--- config.mk ---
export PLATFORM = asap7
export DESIGN_NAME = lfsr_prbs_gen
export DESIGN_NICKNAME = d
export VERILOG_FILES = /design/src/rtl/lfsr_prbs_gen.sv
export SDC_FILE = /design/constraint.sdc
export NUM_CORES = 1
export LEC_CHECK = 0
export ABC_CLOCK_PERIOD_IN_PS = 445
export BUFFER_PORTS_ARGS = -buffer_cell BUFx2_ASAP7_75t_R
export CORE_AREA = 1 1 10.8 11
export CORNER = BC
export CTS_CLUSTER_DIAMETER = 40
export DETAILED_ROUTE_END_ITERATION = 12
export DIE_AREA = 0 0 11.8 12
export PLACE_DENSITY = 0.76
export SYNTH_ARGS = -nofsm -noshare
export SYNTH_HDL_FRONTEND = slang
export SYNTH_SLANG_ARGS = --single-unit
--- constraint.sdc ---
# times in ps, capacitances in fF
create_clock -name clk_i -period 445 [get_ports clk_i]
set_input_delay 89 -clock clk_i [delete_from_list [all_inputs] [get_ports clk_i]]
set_output_delay 89 -clock clk_i [all_outputs]
set_load 0.5 [all_outputs]
--- src/rtl/lfsr_prbs_gen.sv ---
// Fibonacci LFSR PRBS generator / self-synchronising checker with lock
// detection and a saturating error counter.
module lfsr_prbs_gen #(
    parameter int               WIDTH    = 22,
    parameter logic [WIDTH-1:0] TAPS     = 22'h300000,
    parameter logic [WIDTH-1:0] SEED     = 22'h3FFFFF,
    parameter int               LOCK_CNT = 22,
    parameter int               LOSS_CNT = 8,
    parameter int               ERR_W    = 16
) (
    input  logic             clk_i,
    input  logic             rst_ni,
    input  logic             load_i,
    input  logic [WIDTH-1:0] seed_in_i,
    input  logic             en_i,
    input  logic             mode_i,
    input  logic             rx_bit_i,
    input  logic             err_clr_i,
    output logic [WIDTH-1:0] out_o,
    output logic             bit_out_o,
    output logic             locked_o,
    output logic [ERR_W-1:0] err_cnt_o
);

    localparam int MW = $clog2(LOCK_CNT + 1);
    localparam int LW = $clog2(LOSS_CNT + 1);
    localparam logic [MW-1:0] LOCK_LAST = MW'(LOCK_CNT - 1);
    localparam logic [LW-1:0] LOSS_LAST = LW'(LOSS_CNT - 1);

    typedef enum logic {
        HUNT   = 1'b0,
        LOCKED = 1'b1
    } fsm_e;

    logic [WIDTH-1:0] state_q, state_d;
    logic             bit_q, bit_d;
    fsm_e             fsm_q, fsm_d;
    logic [MW-1:0]    match_q, match_d;
    logic [LW-1:0]    miss_q, miss_d;
    logic [ERR_W-1:0] err_q, err_d;
    logic             mode_q;

    logic fb;
    logic mode_chg;
    logic err_inc;

    assign fb       = ^(state_q & TAPS);
    assign mode_chg = mode_i ^ mode_q;

    always_ff @(posedge clk_i or negedge rst_ni) begin
        if (!rst_ni) begin
            state_q <= SEED;
            bit_q   <= 1'b0;
            fsm_q   <= HUNT;
            match_q <= '0;
            miss_q  <= '0;
            err_q   <= '0;
            mode_q  <= 1'b0;
        end else begin
            state_q <= state_d;
            bit_q   <= bit_d;
            fsm_q   <= fsm_d;
            match_q <= match_d;
            miss_q  <= miss_d;
            err_q   <= err_d;
            mode_q  <= mode_i;
        end
    end

    always_comb begin
        state_d = state_q;
        bit_d   = bit_q;
        fsm_d   = fsm_q;
        match_d = match_q;
        miss_d  = miss_q;
        err_inc = 1'b0;

        if (load_i) begin
            // An all-zero seed would lock the register up, so fall back to SEED.
            state_d = (seed_in_i == '0) ? SEED : seed_in_i;
            fsm_d   = HUNT;
            match_d = '0;
            miss_d  = '0;
        end else if (en_i) begin
            if (!mode_i) begin
                state_d = {state_q[WIDTH-2:0], fb};
                bit_d   = fb;
                fsm_d   = HUNT;
                match_d = '0;
                miss_d  = '0;
            end else if (fsm_q == HUNT) begin
                // Shifting in the received bit lets the register self-synchronise.
                state_d = {state_q[WIDTH-2:0], rx_bit_i};
                bit_d   = rx_bit_i;
                miss_d  = '0;
                if (rx_bit_i == fb) begin
                    if (match_q == LOCK_LAST) begin
                        fsm_d   = LOCKED;
                        match_d = '0;
                    end else begin
                        match_d = match_q + MW'(1);
                    end
                end else begin
                    match_d = '0;
                end
            end else begin
                state_d = {state_q[WIDTH-2:0], fb};
                bit_d   = fb;
                if (rx_bit_i != fb) begin
                    err_inc = 1'b1;
                    if (miss_q == LOSS_LAST) begin
                        fsm_d   = HUNT;
                        miss_d  = '0;
                        match_d = '0;
                    end else begin
                        miss_d = miss_q + LW'(1);
                    end
                end else begin
                    miss_d = '0;
                end
            end
        end

        // A mode toggle restarts acquisition regardless of load or enable.
        if (mode_chg) begin
            fsm_d   = HUNT;
            match_d = '0;
            miss_d  = '0;
            err_inc = 1'b0;
        end
    end

    always_comb begin
        err_d = err_q;
        if (err_clr_i) begin
            err_d = '0;
        end else if (err_inc && (err_q != '1)) begin
            err_d = err_q + ERR_W'(1);
        end
    end

    assign out_o     = state_q;
    assign bit_out_o = bit_q;
    assign locked_o  = (fsm_q == LOCKED);
    assign err_cnt_o = err_q;

endmodule
-- After elaboration in Yosys (flattened, before gate mapping)
Cells that the tools add are included.
- bitwise operators: 2
- muxes and demuxes: 40
- reduce and logical (&&, ||, !) cells: 8
- equal/unequal tests: 7
- $add $sub $neg: 3
- operators with widths (kind ; number):
    2-to-1 mux 22 bit ; 3
    2-to-1 mux 5 bit ; 9
    2-to-1 mux 16 bit ; 2
    2-to-1 mux 4 bit ; 7
    zero test 22 bit ; 1
    parity 22 bit ; 1
    2-to-1 mux 1 bit ; 19
    adder 16 x 1 -> 16 bit, second input constant ; 1
    inequality test 16 bit, second input constant ; 1
    inequality test 5 x 3 -> 1 bit, second input constant ; 2
    adder 5 x 1 -> 5 bit, second input constant ; 1
    equality test 5 bit, second input constant ; 1
    adder 4 x 1 -> 4 bit, second input constant ; 1
    equality test 4 x 3 -> 1 bit, second input constant ; 1
    nonzero test 2 bit ; 2
    AND reduction 3 bit ; 1
    nonzero test 3 bit ; 1
    AND reduction 2 bit ; 1
    equality test 1 bit ; 1
    logical AND 1 bit ; 1
    inequality test 1 bit ; 1
    inverter 1 bit ; 1
    bitwise XOR 1 bit ; 1
- output and inout bits: 40
- register bits after elaboration: 50
- input port bits: 29
- logic and storage cells: 67

-- Longest topological paths before layout
Gate-level depths: netlist of the first run.
- word-level depth: 11
- gate-level depth with buffers: 7
- mapped depth without buffers: 5

-- Least setup slack after synthesis of the first run
No wires, ideal clock.
- kind: input to register
- start: in mode_i
- end: reg err_q[10], in the netlist err_cnt_o[10]
- cell stages on the path: 6
- buffers on the path: 1
- slack: 201.8 ps
- data arrival time: 228.4 ps
- required time: 430.2 ps
- setup time: 14.8 ps
- path through: XNOR2x2 > NOR2x1 > AND4x1 > BUFx2 > AO31x2 > OA211x2
- cells in the longest elaborated chain, start to end: 6
- elaborated cells between the ends (all ways): 7
- those cells by class: mux: 4; bitwise: 1; reduce/logical: 2
- ends and longest elaborated chain (element ; line ; text):
    start, declared ; 16 ; input logic mode_i,
    2-to-1 mux 1 bit ; 85 ; if (!mode_i) begin
    2-to-1 mux 1 bit ; 84 ; end else if (en_i) begin
    2-to-1 mux 1 bit ; 78 ; if (load_i) begin
    2-to-1 mux 1 bit * ; 125 ; if (mode_chg) begin
    logical AND 1 bit * ; 137 ; end else if (err_inc && (err_q != '1)) begin
    nonzero test 2 bit (no source line) * ; -- ;
    end signal, assigned ; 65 ; err_q <= err_d;
    end, declared ; 40 ; logic [ERR_W-1:0] err_q, err_d;
Mark *: on every way between the ends. The rest lies on a longest branch, timed or not.
A chain may end at the register's enable or synchronous reset.

-- Worst setup path after layout of the first run
- start: in mode_i
- end: reg err_q[15], in the netlist err_cnt_o[15]
Same word-level chain as after synthesis.

==> results.txt, run 1 <==
After technology mapping, the gate count stands at 346. The die area came out at 142 µm². The post-route cell area is 54.4 µm². The worst setup path is launched from an input pin. Before CTS, the worst setup slack after placement is 151 ps.

The cell at the slowest stage of the critical path is AND4x1_ASAP7_75t_R. The setup slack of the most critical reg-to-reg path is 197 ps. The number of detailed-route iterations in the first pass came out at 3. The average cell area after synthesis is 0.133 µm².

The number of nets with antenna violations after routing is 0. Entering global routing, the biggest net connects 51 pins. The synthesis-stage register bit count is 50. The critical path depth in cells is 6.

The fraction of layout instances using a drive strength above 1 came out at 35.0%. The largest total area in the synthesized netlist belongs to DFFASRHQNx1_ASAP7_75t_R. The run finished with clean final reports. The worst pin sits at a relative slew slack of 39.9%. The total length of routed M4 wires is 111 µm.

The number of library cell types mapped by synthesis is 31. In this run the power density over the cells is 5200 nW/µm². The proportion of synthesized chip area in sequential cells is 41.1%.

The synthesized-area fraction occupied by ao, oa, aoi and oai cells is 22.4%. For this run, the slowest stage of the critical path takes 64 ps. The least setup slack across all paths after layout came out at 192 ps. The startpoint of the worst setup timing path is mode_i. The cell area that synthesis handed to floorplanning was 46.1 µm². For this run, asynchronously set or reset flops after synthesis account for 100%. After synthesis, the cell types taking the most area are DFFASRHQNx1_ASAP7_75t_R 41%, OA21x2_ASAP7_75t_R 12%, OR3x1_ASAP7_75t_R 7.4%. The pin slew with the least headroom to its limit is 192 ps. The final period utilization came out at 56.9%. For this run, the post-layout net count is 481.

The clock latency on the worst-skew pair is 42 ps. In this run, post-CTS repair resized a total of 0 instances. The ratio of routed vias to standard cells came out at 6.78.

The initial standard-cell utilization of the core is 48.5%. The M2 layer wirelength in the final routing came out at 335 µm. Setup repair after global routing left no endpoint under its margin.

The placed standard-cell area is 53.9 µm². The number of failing hold endpoints at the final stage came out at 0. The detail-routed net length per standard cell is 1.78 µm.

The final RePlAce weighted congestion is 0.546. The signal on the critical path passes through BUFx2, XNOR2x2, NOR2x1, AND4x1, AND5x1, OA21x2. The number of placement rows came out at 36.

The number of cells on the worst reg-to-reg path is 5. The die is 12 µm tall. The design draws 0.283 mW. The clock tree buffer depth is 2.

The number of failing setup endpoints in the final timing report is 0. The number of warnings printed during yosys synthesis came out at 1. For this block, the initial DRC count from the detailed router was 65. After Yosys synthesis, and, or, nand and nor cells account for 26.4% of the synthesized area. The number of port buffers came out at 68.

The area added between synthesis and finish is 18.1%. After clock tree synthesis, the clock-pin slew on the worst setup and hold paths is 31 ps. In this run the clock root is driven by a BUFx2_ASAP7_75t_R. The area share of fa/ha/maj cells after synthesis came out at 0%.

The maximum ir drop on the vdd rail came out at 0.00139 V. The first global-routing pass estimated 1510 µm of wire. The number of top-level pins came out at 69. The total number of clock tree sinks came out at 50.

The data required time at the worst endpoint came out at 474 ps. The layout filler cell count came out at 536. By area, the combinational part of the netlist is dominated by simple AND/OR/NAND/NOR gates. The number of max-slew violations in the final report came to 0.

Grouping stages by cell kind, the critical path spends the most delay in simple AND/OR/NAND/NOR gates. The detailed-route DRC error count is 0. The number of antenna diodes in the final layout is 0.

The end of the worst register-to-register path is err_cnt_o[15]$_DFFE_PN0P_. The count of hold-fix buffers inserted at cts came out at 0. The depth of the CTS H-tree came out at 2. The critical path data arrival time is 283 ps. Global routing consumed, over all layers together, 7.96% of the routing resources.

The final route contains 3,551 vias. Wire segments on M3 add up to 464 µm in the final route. The final core area utilization came out at 57.3%.

The worst setup path is captured at a register. The fraction of post-synthesis cell area in the top cell type by area is 41.1%. The total half-perimeter wirelength after legalization and detailed placement came out at 682 µm. The largest fanout on the critical path came out at 15. The critical path in this run is classified as input pin to register. The number of global-route vias before repair is 3,292. The total CTS buffers came out at 5. The reported max-cap violation count came out at 0. The routed design has 933 µm of wire.

The sum of negative setup slack is 0 ps. The most used flip-flop cell after synthesis is DFFASRHQNx1_ASAP7_75t_R. Summed over all cells, the static leakage comes to 26.1 nW. The global-route congestion overflow total came out at 0. In this run the critical register-to-register path is launched from out_o[20]$_DFFE_PN1P_.

The count of buffers added by post-CTS timing repair for setup came out at 0. The area of the core is 95.0 µm². The maximum clock skew at final layout is 4.46 ps. The die is 11.8 µm wide. The xor and xnor area share after synthesis is 1.39%.

The most critical setup path has its endpoint at err_cnt_o[15]$_DFFE_PN0P_. The number of buffers and inverters on the critical path is 1. The final critical path time including I/O delays and setup is 253 ps. TritonCTS built the clock tree.

The path class of the tightest hold or removal check is register to register. The maximum operating frequency is 3950 MHz.
-- logic make-up after synthesis --
| family | after synthesis |
|---|---|
| flops | 50 |
| simple gates | 129 |
| buf+inv | 75 |
| xor+xnor | 4 |
| other cells | 1 |
| compound gates | 87 |
-- how the worst min path moves through the flow --
stage	to	startpoint	cells after the start	slack [ps]
2_1_floorplan	err_cnt_o[3]$_DFFE_PN0P_	err_cnt_o[3]$_DFFE_PN0P_	1	42
3_3_place_gp	err_cnt_o[3]$_DFFE_PN0P_	err_cnt_o[3]$_DFFE_PN0P_	1	45
3_5_place_dp	err_cnt_o[3]$_DFFE_PN0P_	err_cnt_o[3]$_DFFE_PN0P_	1	45
4_1_cts	err_cnt_o[3]$_DFFE_PN0P_	err_cnt_o[3]$_DFFE_PN0P_	1	46
5_1_grt	mode_q$_DFF_PN0_	mode_i	1	46
6_report	err_cnt_o[3]$_DFFE_PN0P_	err_cnt_o[3]$_DFFE_PN0P_	1	46
-- stage by stage --
| stage | cells | hold slack, ps |
|---|---|---|
| 4_1_cts | 524 | 46.0 |
| 2_1_floorplan | 395 | 42.4 |
| 5_1_grt | 524 | 45.7 |
| 6_report | 524 | 46.2 |
| 3_3_place_gp | 517 | 45.0 |
| 3_5_place_dp | 517 | 45.2 |
-- power breakdown --
part | switching (mW) | leakage [nW] | internal [mW]
sequential | 0.00702 | 5.51 | 0.125
combinational | 0.0383 | 20.3 | 0.0393
clock | 0.0518 | 0.304 | 0.0211
total | 0.0971 | 26.1 | 0.186
-- cells in the final DEF, fill, tap and decap left out, drive strengths merged --
cell type | netlist | layout
BUF | 20 | 77
INV | 55 | 55
OA21 | 52 | 52
DFFASRHQN | 50 | 50
TIEHI | 1 | 50
OR3 | 41 | 41
NAND2 | 25 | 25
NOR2 | 17 | 17
AO21 | 13 | 13
AND3 | 10 | 10
AND5 | 8 | 8
OR5 | 6 | 6
AO31 | 6 | 6
OR4 | 6 | 6
AND2 | 5 | 5
AND4 | 4 | 4
NOR3 | 4 | 4
AOI21 | 4 | 4
XNOR2 | 3 | 3
OA211 | 3 | 3
OR2 | 3 | 3
AO211 | 2 | 2
AOI211 | 2 | 2
OA31 | 2 | 2
XOR2 | 1 | 1
OAI22 | 1 | 1
OAI21 | 1 | 1
AO221 | 1 | 1
-- flip-flops by register name, indices dropped and copies added, names as in the netlist --
register and cells:
out_o 22, err_cnt_o 16, match_q 5, miss_q 4
bit_out_o 1, locked_o 1, mode_q 1
-- metal layers --
layer | GRT usage [%] | vias up | share of wire [%]
M1 | - | 1344 | -
M2 | 17.6 | 1949 | 36
M3 | 16.0 | 228 | 50
M4 | 3.72 | 30 | 12
M5 | 1.63 | 0 | 2.4
M6 | 0 | 0 | 0
M7 | 0 | - | 0
-- worst reg2reg max path: stages, from the launching register on --
cell,delay [ps]
DFFASRHQNx1_ASAP7_75t_R,54
XNOR2x2_ASAP7_75t_R,32
XNOR2x2_ASAP7_75t_R,25
AND4x1_ASAP7_75t_R,62
AND5x1_ASAP7_75t_R,47
OA21x2_ASAP7_75t_R,18
-- Yosys cell counts (5+ instances only) --
cell	n
AND2x2_ASAP7_75t_R	5
AND3x1_ASAP7_75t_R	10
AND5x1_ASAP7_75t_R	8
AO21x1_ASAP7_75t_R	13
AO31x2_ASAP7_75t_R	6
BUFx2_ASAP7_75t_R	19
DFFASRHQNx1_ASAP7_75t_R	50
INVx1_ASAP7_75t_R	55
NAND2x1_ASAP7_75t_R	25
NOR2x1_ASAP7_75t_R	17
OA21x2_ASAP7_75t_R	52
OR3x1_ASAP7_75t_R	39
OR5x1_ASAP7_75t_R	6
-- layout make-up --
cell class | instances | area, µm² | share of cell area, %
clock buffers | 7 | 0.510 | 0.937
inverters | 55 | 2.41 | 4.42
multi-input cells | 220 | 23.2 | 42.5
flip-flops and latches | 50 | 19.0 | 34.8
well taps | 72 | 2.10 | 3.86
tie cells | 50 | 2.19 | 4.02
repair buffers | 70 | 5.13 | 9.43
(Power assumes the default switching activity.)
==> run 2, diff against run 1 <==
ABC_CLOCK_PERIOD_IN_PS = 250   (was 445)
clock period = 250 ps   (was 445 ps; I/O delays follow)
==> run 2 against run 1 <==
  * Hold slack worse by 38 ps
  * First-iteration DRC count up 42%
  * Clock skew up 0.48 ps
  * Clock power up 130%
  * Core utilization up 1.1 points
  * Sequential power up 79%
  * Global-route usage up 0.12 points
  * Total power up 92%
  * Largest power group unchanged
==> results.txt, run 2 (synthesis gave the netlist of run 1 again) <==
The die area is 142 µm² (unchanged). The fraction of layout instances using a drive strength above 1 is 36.2% (+1.3 points). The number of top-level pins is 69 (unchanged). The ratio of routed vias to standard cells came out at 6.69 (-1.2%). In this run the worst hold path is classified as input pin to register.

The number of antenna diodes came out at 0 (unchanged). The final wirelength came to 927 µm (-0.64%). STA classifies the critical path endpoint as a register. The detailed-route DRC error count came out at 0 (unchanged). The placed standard-cell area is 54.7 µm² (+1.4%).

STA classifies the critical path startpoint as a register. The final core area utilization came out at 58.4% (+1.1 points). The number of placement rows was 36 (unchanged).

The maximum operating frequency is 4210 MHz. The total CTS buffers is 5 (unchanged). The final layout net count came out at 489 (+1.7%).

The final RePlAce weighted congestion was 0.566 (+3.7%). The number of standard cells in the final layout excluding fillers came out at 533 (+1.7%). The number of failing hold endpoints at the final stage was 0 (unchanged). TritonCTS built the clock tree. The CTS clock-pin slew for the worst setup and hold paths is 35 ps (+3 ps).

The pin count of the biggest net entering global routing came out at 44 (-14%). The cell count after placement came out at 525 (+1.5%). The reported max-cap violation count is 0 (unchanged).

The number of max-slew violations in the final report is 0 (unchanged). The leakage power total came out at 27.4 nW (+5.0%). The number of nets with antenna violations after routing came out at 0 (unchanged). The area added between synthesis and finish came out at 20.4%. The die span in x is 11.8 µm (unchanged). The number of port buffers is 68 (unchanged). The layout filler cell count is 520 (-3.0%). The number of failing setup endpoints in the final timing report is 0 (unchanged).

The wire length of the first global-routing pass came out at 1550 µm (+3.0%). The clock latency on the worst-skew pair is 44 ps (+2 ps). The data required time at the worst endpoint is 280 ps (-194 ps). For the finished layout, the period the worst path requires is 237 ps. The clock tree buffer depth was 2 (unchanged). The area of the core came to 95.0 µm² (unchanged). The pin slew with the least headroom to its limit was 129 ps (-63.7 ps).

The total length of routed M4 wires came to 109 µm (-1.8%). The critical path data arrival time came out at 268 ps (-15 ps). The number of cells upsized or downsized after cts is 0 (unchanged). The flip-flop count of the largest register, all copies and words added is 22 (unchanged). The count of buffers added by post-CTS timing repair for setup is 0 (unchanged). The worst slack after detailed placement is 17.7 ps (-133 ps).

The number of detailed-route iterations in the first pass is 4 (+1). The starting DRC count in detailed routing came out at 92 (+42%). The tree is rooted in a BUFx2_ASAP7_75t_R.

The library cell used most frequently in the layout, excluding fill and tap cells, is BUFx2_ASAP7_75t_R. The sum of negative setup slack came out at 0 ps (unchanged). The initial standard-cell utilization of the core came out at 48.5% (unchanged).

The power density normalized to cell area came to 9790 nW/µm² (+89%). The least setup slack across all paths after layout was 12.6 ps (-179 ps). The total power consumption of the routed design is 0.544 mW (+92%). The final period utilization is 95.0%. The M3 routed wirelength is 451 µm (-2.8%). The via count came out at 3,568 (+0.48%). The library cells used most frequently in the layout, excluding fill and tap cells, are 73 x BUFx2_ASAP7_75t_R, 55 x INVx1_ASAP7_75t_R, 52 x OA21x2_ASAP7_75t_R. The detail-routed net length per standard cell came out at 1.74 µm (-2.3%). The floorplan die height is 12 µm (unchanged). The headroom to the max-slew limit is 59.8% (+20 points). By startpoint and endpoint, the worst setup path is classified as register to register.

The maximum clock skew at final layout came out at 4.94 ps (+0.476 ps). The tightest hold margin is 8.64 ps (-37.6 ps). The depth of the CTS H-tree is 2 (unchanged).

The number of global-route vias before repair came out at 3,386 (+2.9%). The total half-perimeter wirelength after legalization and detailed placement is 711 µm (+4.1%). The largest fanout on the critical path is 14 (-1). Setup repair after global routing left no endpoint under its margin. The maximum ir drop on the vdd rail is 0.00353 V (+150%). The count of hold-fix buffers inserted at cts came to 0 (unchanged). The M2 layer wirelength in the final routing is 343 µm (+2.4%). The aggregate global-route resource usage was 8.08% (+0.12 points).

The global-route congestion overflow total is 0 (unchanged). The post-route cell area is 55.5 µm² (+2.0%). The flow ran to the end, and the final reports show no timing, DRC or antenna violations. The total number of clock tree sinks came to 50 (unchanged).
==> run 2: metal layers <==
layer | track usage (%) | up-vias | part of all wire (%)
M5 | 2.05 | 0 | 2.5
M6 | 0 | 0 | 0
M4 | 3.46 | 34 | 12
M3 | 15.9 | 222 | 49
M1 | - | 1361 | -
M2 | 18.3 | 1951 | 37
M7 | 0 | - | 0
==> run 2: path summary, 6_finish.rpt <==
kind	end	cells after the start	start	slack [ps]
max	err_cnt_o[14]$_DFFE_PN0P_	5	err_cnt_o[3]$_DFFE_PN0P_	13
min	mode_q$_DFF_PN0_	1	mode_i	9
max reg2reg	err_cnt_o[14]$_DFFE_PN0P_	5	err_cnt_o[3]$_DFFE_PN0P_	13
min reg2reg	err_cnt_o[3]$_DFFE_PN0P_	1	err_cnt_o[3]$_DFFE_PN0P_	46
max in group asynchronous	err_cnt_o[9]$_DFFE_PN0P_	2	rst_ni	155
min in group asynchronous	miss_q[2]$_DFFE_PN0P_	1	rst_ni	25
==> run 2: worst max-delay path, stage by stage, from the launching register on <==
cell	delay [ps]
DFFASRHQNx1_ASAP7_75t_R	56
OR5x1_ASAP7_75t_R	45
OR3x2_ASAP7_75t_R	35
OR3x2_ASAP7_75t_R	45
AND5x1_ASAP7_75t_R	31
AOI211x1_ASAP7_75t_R	11
==> run 2: cell type report <==
cell class	instances	area, µm²	area share, %
Tie cell	50	2.19	3.94
Timing Repair Buffer	78	5.89	10.6
Clock inverter	1	0.102	0.184
Multi-Input combinational cell	220	23.2	41.7
Clock buffer	7	0.714	1.29
Tap cell	72	2.10	3.78
Sequential cell	50	19.0	34.1
Inverter	55	2.41	4.33
==> run 2: power breakdown <==
group / switching [mW] / internal (mW) / leakage [nW]
combinational: 0.0682 / 0.0707 / 21.3
sequential: 0.0125 / 0.223 / 5.51
clock: 0.102 / 0.0674 / 0.603
==> run 3, diff against run 2 <==
ABC_AREA = 1   (was not set)
CORE_AREA = 1 1 11.2 11.4   (was 1 1 10.8 11)
DIE_AREA = 0 0 12.2 12.4   (was 0 0 11.8 12)
==> run 3 against run 2 <==
  * Clock-buffer cell count is the same
  * Synthesized cell count increased by 4.9%
  * Worst setup slack improved by 19 ps
  * Total power increased by 3.5%
  * Sequential cell count unchanged
  * Highest routed layer unchanged
  * Core utilization down 0.92 points
  * Combinational power rose by 6%
  * Largest cell class unchanged
==> results.txt, run 3 <==
The number of global-route vias before repair was 3,372 (-0.41%). The final period utilization was 87.3% (-7.7 points). The worst slack after detailed placement is 37.0 ps (+19.3 ps).

The total CTS buffers was 5 (unchanged). The count of buffers added by post-CTS timing repair for setup is 0 (unchanged). Walking the worst path, the cells encountered are NOR2x2, NAND2x2, NOR2x2, NAND2x2, INVx3, NOR2x2, NAND2x1, AOI21x1. The synthesis-stage register bit count is 50 (unchanged). The area added between synthesis and finish is 19.3%. The total number of clock tree sinks was 50 (unchanged). The number of failing setup endpoints in the final timing report is 0 (unchanged).

The aggregate global-route resource usage came out at 7.81% (-0.28 points). The leakage power total came out at 27.4 nW (-0.29%). The headroom to the max-slew limit came out at 51.2% (-8.6 points).

The share of synthesized flip-flops with an asynchronous set or reset came out at 100% (unchanged). The global-route congestion overflow total came out at 0 (unchanged). The number of port buffers is 68 (unchanged). The final RePlAce weighted congestion was 0.522 (-7.8%).

The proportion of synthesized chip area in sequential cells came out at 37.8% (-3.4 points). The sum of negative setup slack is 0 ps (unchanged). The pin slew with the least headroom to its limit is 156 ps (+27.6 ps). The maximum clock skew at final layout came out at 5.00 ps (+0.0557 ps). The largest fanout on the critical path came out at 15 (+1).

The final layout net count came out at 511 (+4.5%). The least setup slack across all paths after layout was 31.8 ps (+19.2 ps). The fraction of post-synthesis cell area in the top cell type by area is 37.8% (-3.4 points). The reported max-cap violation count came out at 0 (unchanged).

The number of library cell types mapped by synthesis is 28 (-9.7%). The number of warnings printed during yosys synthesis is 1 (unchanged). The critical path depth in cells was 8 (+3).

The pin count of the biggest net entering global routing came to 33 (-25%). The most used flip-flop cell after synthesis is DFFASRHQNx1_ASAP7_75t_R. The number of failing hold endpoints at the final stage came to 0 (unchanged). The depth of the CTS H-tree is 2 (unchanged). The number of cells on the worst hold path is 1 (unchanged). The maximum operating frequency is 4580 MHz (+8.8%). The critical path buffer and inverter count is 1 (+1). The cell that appears most often on the critical path is NOR2x2_ASAP7_75t_R. The count of hold-fix buffers inserted at cts is 0 (unchanged). The final critical path time including I/O delays and setup is 218 ps (-19.2 ps). TritonCTS built the clock tree.

The fraction of layout instances using a drive strength above 1 came out at 26.5% (-9.7 points). The detail-routed net length per standard cell is 1.64 µm (-5.6%). The critical path is of the register to register type. The final core area utilization came out at 57.5% (-0.92 points). Among cell families on the critical path, the largest total delay comes from simple AND/OR/NAND/NOR gates. The tightest min-delay check is of the input pin to register type.

The die area came out at 151 µm² (+6.8%). The ratio of routed vias to standard cells came out at 6.30 (-5.8%). The critical path data arrival time is 247 ps (-21 ps). The most common cell in the netlist is INVx1_ASAP7_75t_R.

By count the netlist is led by 51 x INVx1_ASAP7_75t_R, 50 x DFFASRHQNx1_ASAP7_75t_R, 44 x AOI21x1_ASAP7_75t_R. The via count is 3,524 (-1.2%). The area of the core was 104 µm² (+9.6%). The worst setup path is launched from a register. The number of nets with antenna violations after routing is 0 (unchanged).

The average cell area after synthesis was 0.138 µm² (+3.8%). The die span in x is 12.2 µm (+3.4%). In this run the clock root is driven by a BUFx2_ASAP7_75t_R. The cell area after synthesis is 50.2 µm² (+8.9%). The initial standard-cell utilization of the core is 48.2% (-0.33 points). The wire length of the first global-routing pass came to 1550 µm (-0.13%). The detailed-route DRC error count was 0 (unchanged). Leaving out fill and tap cells, the most frequent cell in the layout is BUFx2_ASAP7_75t_R. The post-synthesis instance total came out at 363 (+4.9%). The post-route cell area came out at 59.9 µm² (+7.9%). The library cells used most frequently in the layout, excluding fill and tap cells, are 73 x BUFx2_ASAP7_75t_R, 51 x INVx1_ASAP7_75t_R, 50 x DFFASRHQNx1_ASAP7_75t_R, 50 x TIEHIx1_ASAP7_75t_R, 44 x AOI21x1_ASAP7_75t_R. The placed standard-cell area was 59.0 µm² (+7.9%). The starting DRC count in detailed routing came out at 52 (-43%).

Ranked by total cell area, the synthesized netlist is headed by DFFASRHQNx1_ASAP7_75t_R 38%, AOI21x1_ASAP7_75t_R 10%, OAI21x1_ASAP7_75t_R 8.1%. The total power consumption of the routed design came out at 0.562 mW (+3.5%). DFFASRHQNx1_ASAP7_75t_R takes more of the synthesized area than any other cell. The layout filler cell count is 594 (+14%). The number of standard cells in the final layout excluding fillers is 559 (+4.9%). The power density normalized to cell area came out at 9390 nW/µm² (-4.1%). The tightest hold margin is 6.91 ps (-1.73 ps). The clock tree buffer depth came out at 2 (unchanged). The flip-flop count of the largest register, all copies and words added is 22 (unchanged).

The maximum ir drop on the vdd rail came out at 0.00308 V (-13%). The number of top-level pins is 69 (unchanged). The data required time at the worst endpoint is 279 ps (-2 ps). STA classifies the critical path endpoint as a register. The number of detailed-route iterations in the first pass is 4 (unchanged). The total half-perimeter wirelength after legalization and detailed placement is 731 µm (+2.9%). The depth of the worst register-to-register path came out at 8 (+3). The floorplan die height came out at 12.4 µm (+3.3%). The CTS clock-pin slew for the worst setup and hold paths came out at 34 ps (about the same). Setup repair after global routing left no endpoint under its margin.

The number of antenna diodes came out at 0 (unchanged). The number of cells upsized or downsized after cts came out at 0 (unchanged). The delay of the slowest cell on the worst path came to 60 ps (+4 ps).

The clock latency on the worst-skew pair came out at 43 ps (about the same). The number of placement rows is 38 (+5.6%). The cell count after placement came to 551 (+5.0%). The final wirelength is 918 µm (-0.97%). The run finished with clean final reports.

The cell at the slowest stage of the critical path is DFFASRHQNx1_ASAP7_75t_R. The number of max-slew violations in the final report is 0 (unchanged).
[run 3: layout make-up]
type	count	area (µm²)	area share, %
Clock inverter	1	0.0729	0.122
Sequential cell	50	19.0	31.6
Multi-Input combinational cell	244	27.5	45.9
Tie cell	50	2.19	3.65
Clock buffer	7	0.831	1.39
Inverter	55	2.48	4.14
Timing Repair Buffer	76	5.66	9.44
Tap cell	76	2.22	3.70
[run 3: cells by family after synthesis]
kind of cell	share of synthesized area, %
xor gates and xnor gates	4.50
DFF	37.8
AOI/OAI and AO/OA	26.1
and+or+nand+nor	24.2
other	0.0872
buffers and inverters	7.35
[run 3: per-layer routing]
metal,GRT usage [%],wire length (µm),vias to the layer above
M7,0,0,-
M3,15.3,449,185
M4,2.71,85,42
M6,0,0,0
M5,2.49,39,0
M1,-,-,1364
M2,17.9,344,1933
[run 3: worst reg2reg max path, stage delays in order, from the launching register on]
cell	delay [ps]
DFFASRHQNx1_ASAP7_75t_R	60
NOR2x2_ASAP7_75t_R	23
NAND2x2_ASAP7_75t_R	21
NOR2x2_ASAP7_75t_R	16
NAND2x2_ASAP7_75t_R	18
INVx3_ASAP7_75t_R	9
NOR2x2_ASAP7_75t_R	28
NAND2x1_ASAP7_75t_R	19
AOI21x1_ASAP7_75t_R	10
[run 3: path summary, 6_finish.rpt]
check                                      endpoint                     start  slack, ps
min                                mode_q$_DFF_PN0_                    mode_i          7
min reg2reg                   miss_q[3]$_DFFE_PN0P_     miss_q[3]$_DFFE_PN0P_         39
min in group asynchronous  err_cnt_o[4]$_DFFE_PN0P_                    rst_ni         22
max reg2reg                err_cnt_o[4]$_DFFE_PN0P_  err_cnt_o[0]$_DFFE_PN0P_         32
max in group asynchronous     out_o[12]$_DFFE_PN1P_                    rst_ni        159
max                        err_cnt_o[4]$_DFFE_PN0P_  err_cnt_o[0]$_DFFE_PN0P_         32
[run 3: power breakdown]
group	switching, mW	internal (mW)
sequential	0.00946	0.220
clock	0.101	0.0845
combinational	0.0918	0.0564
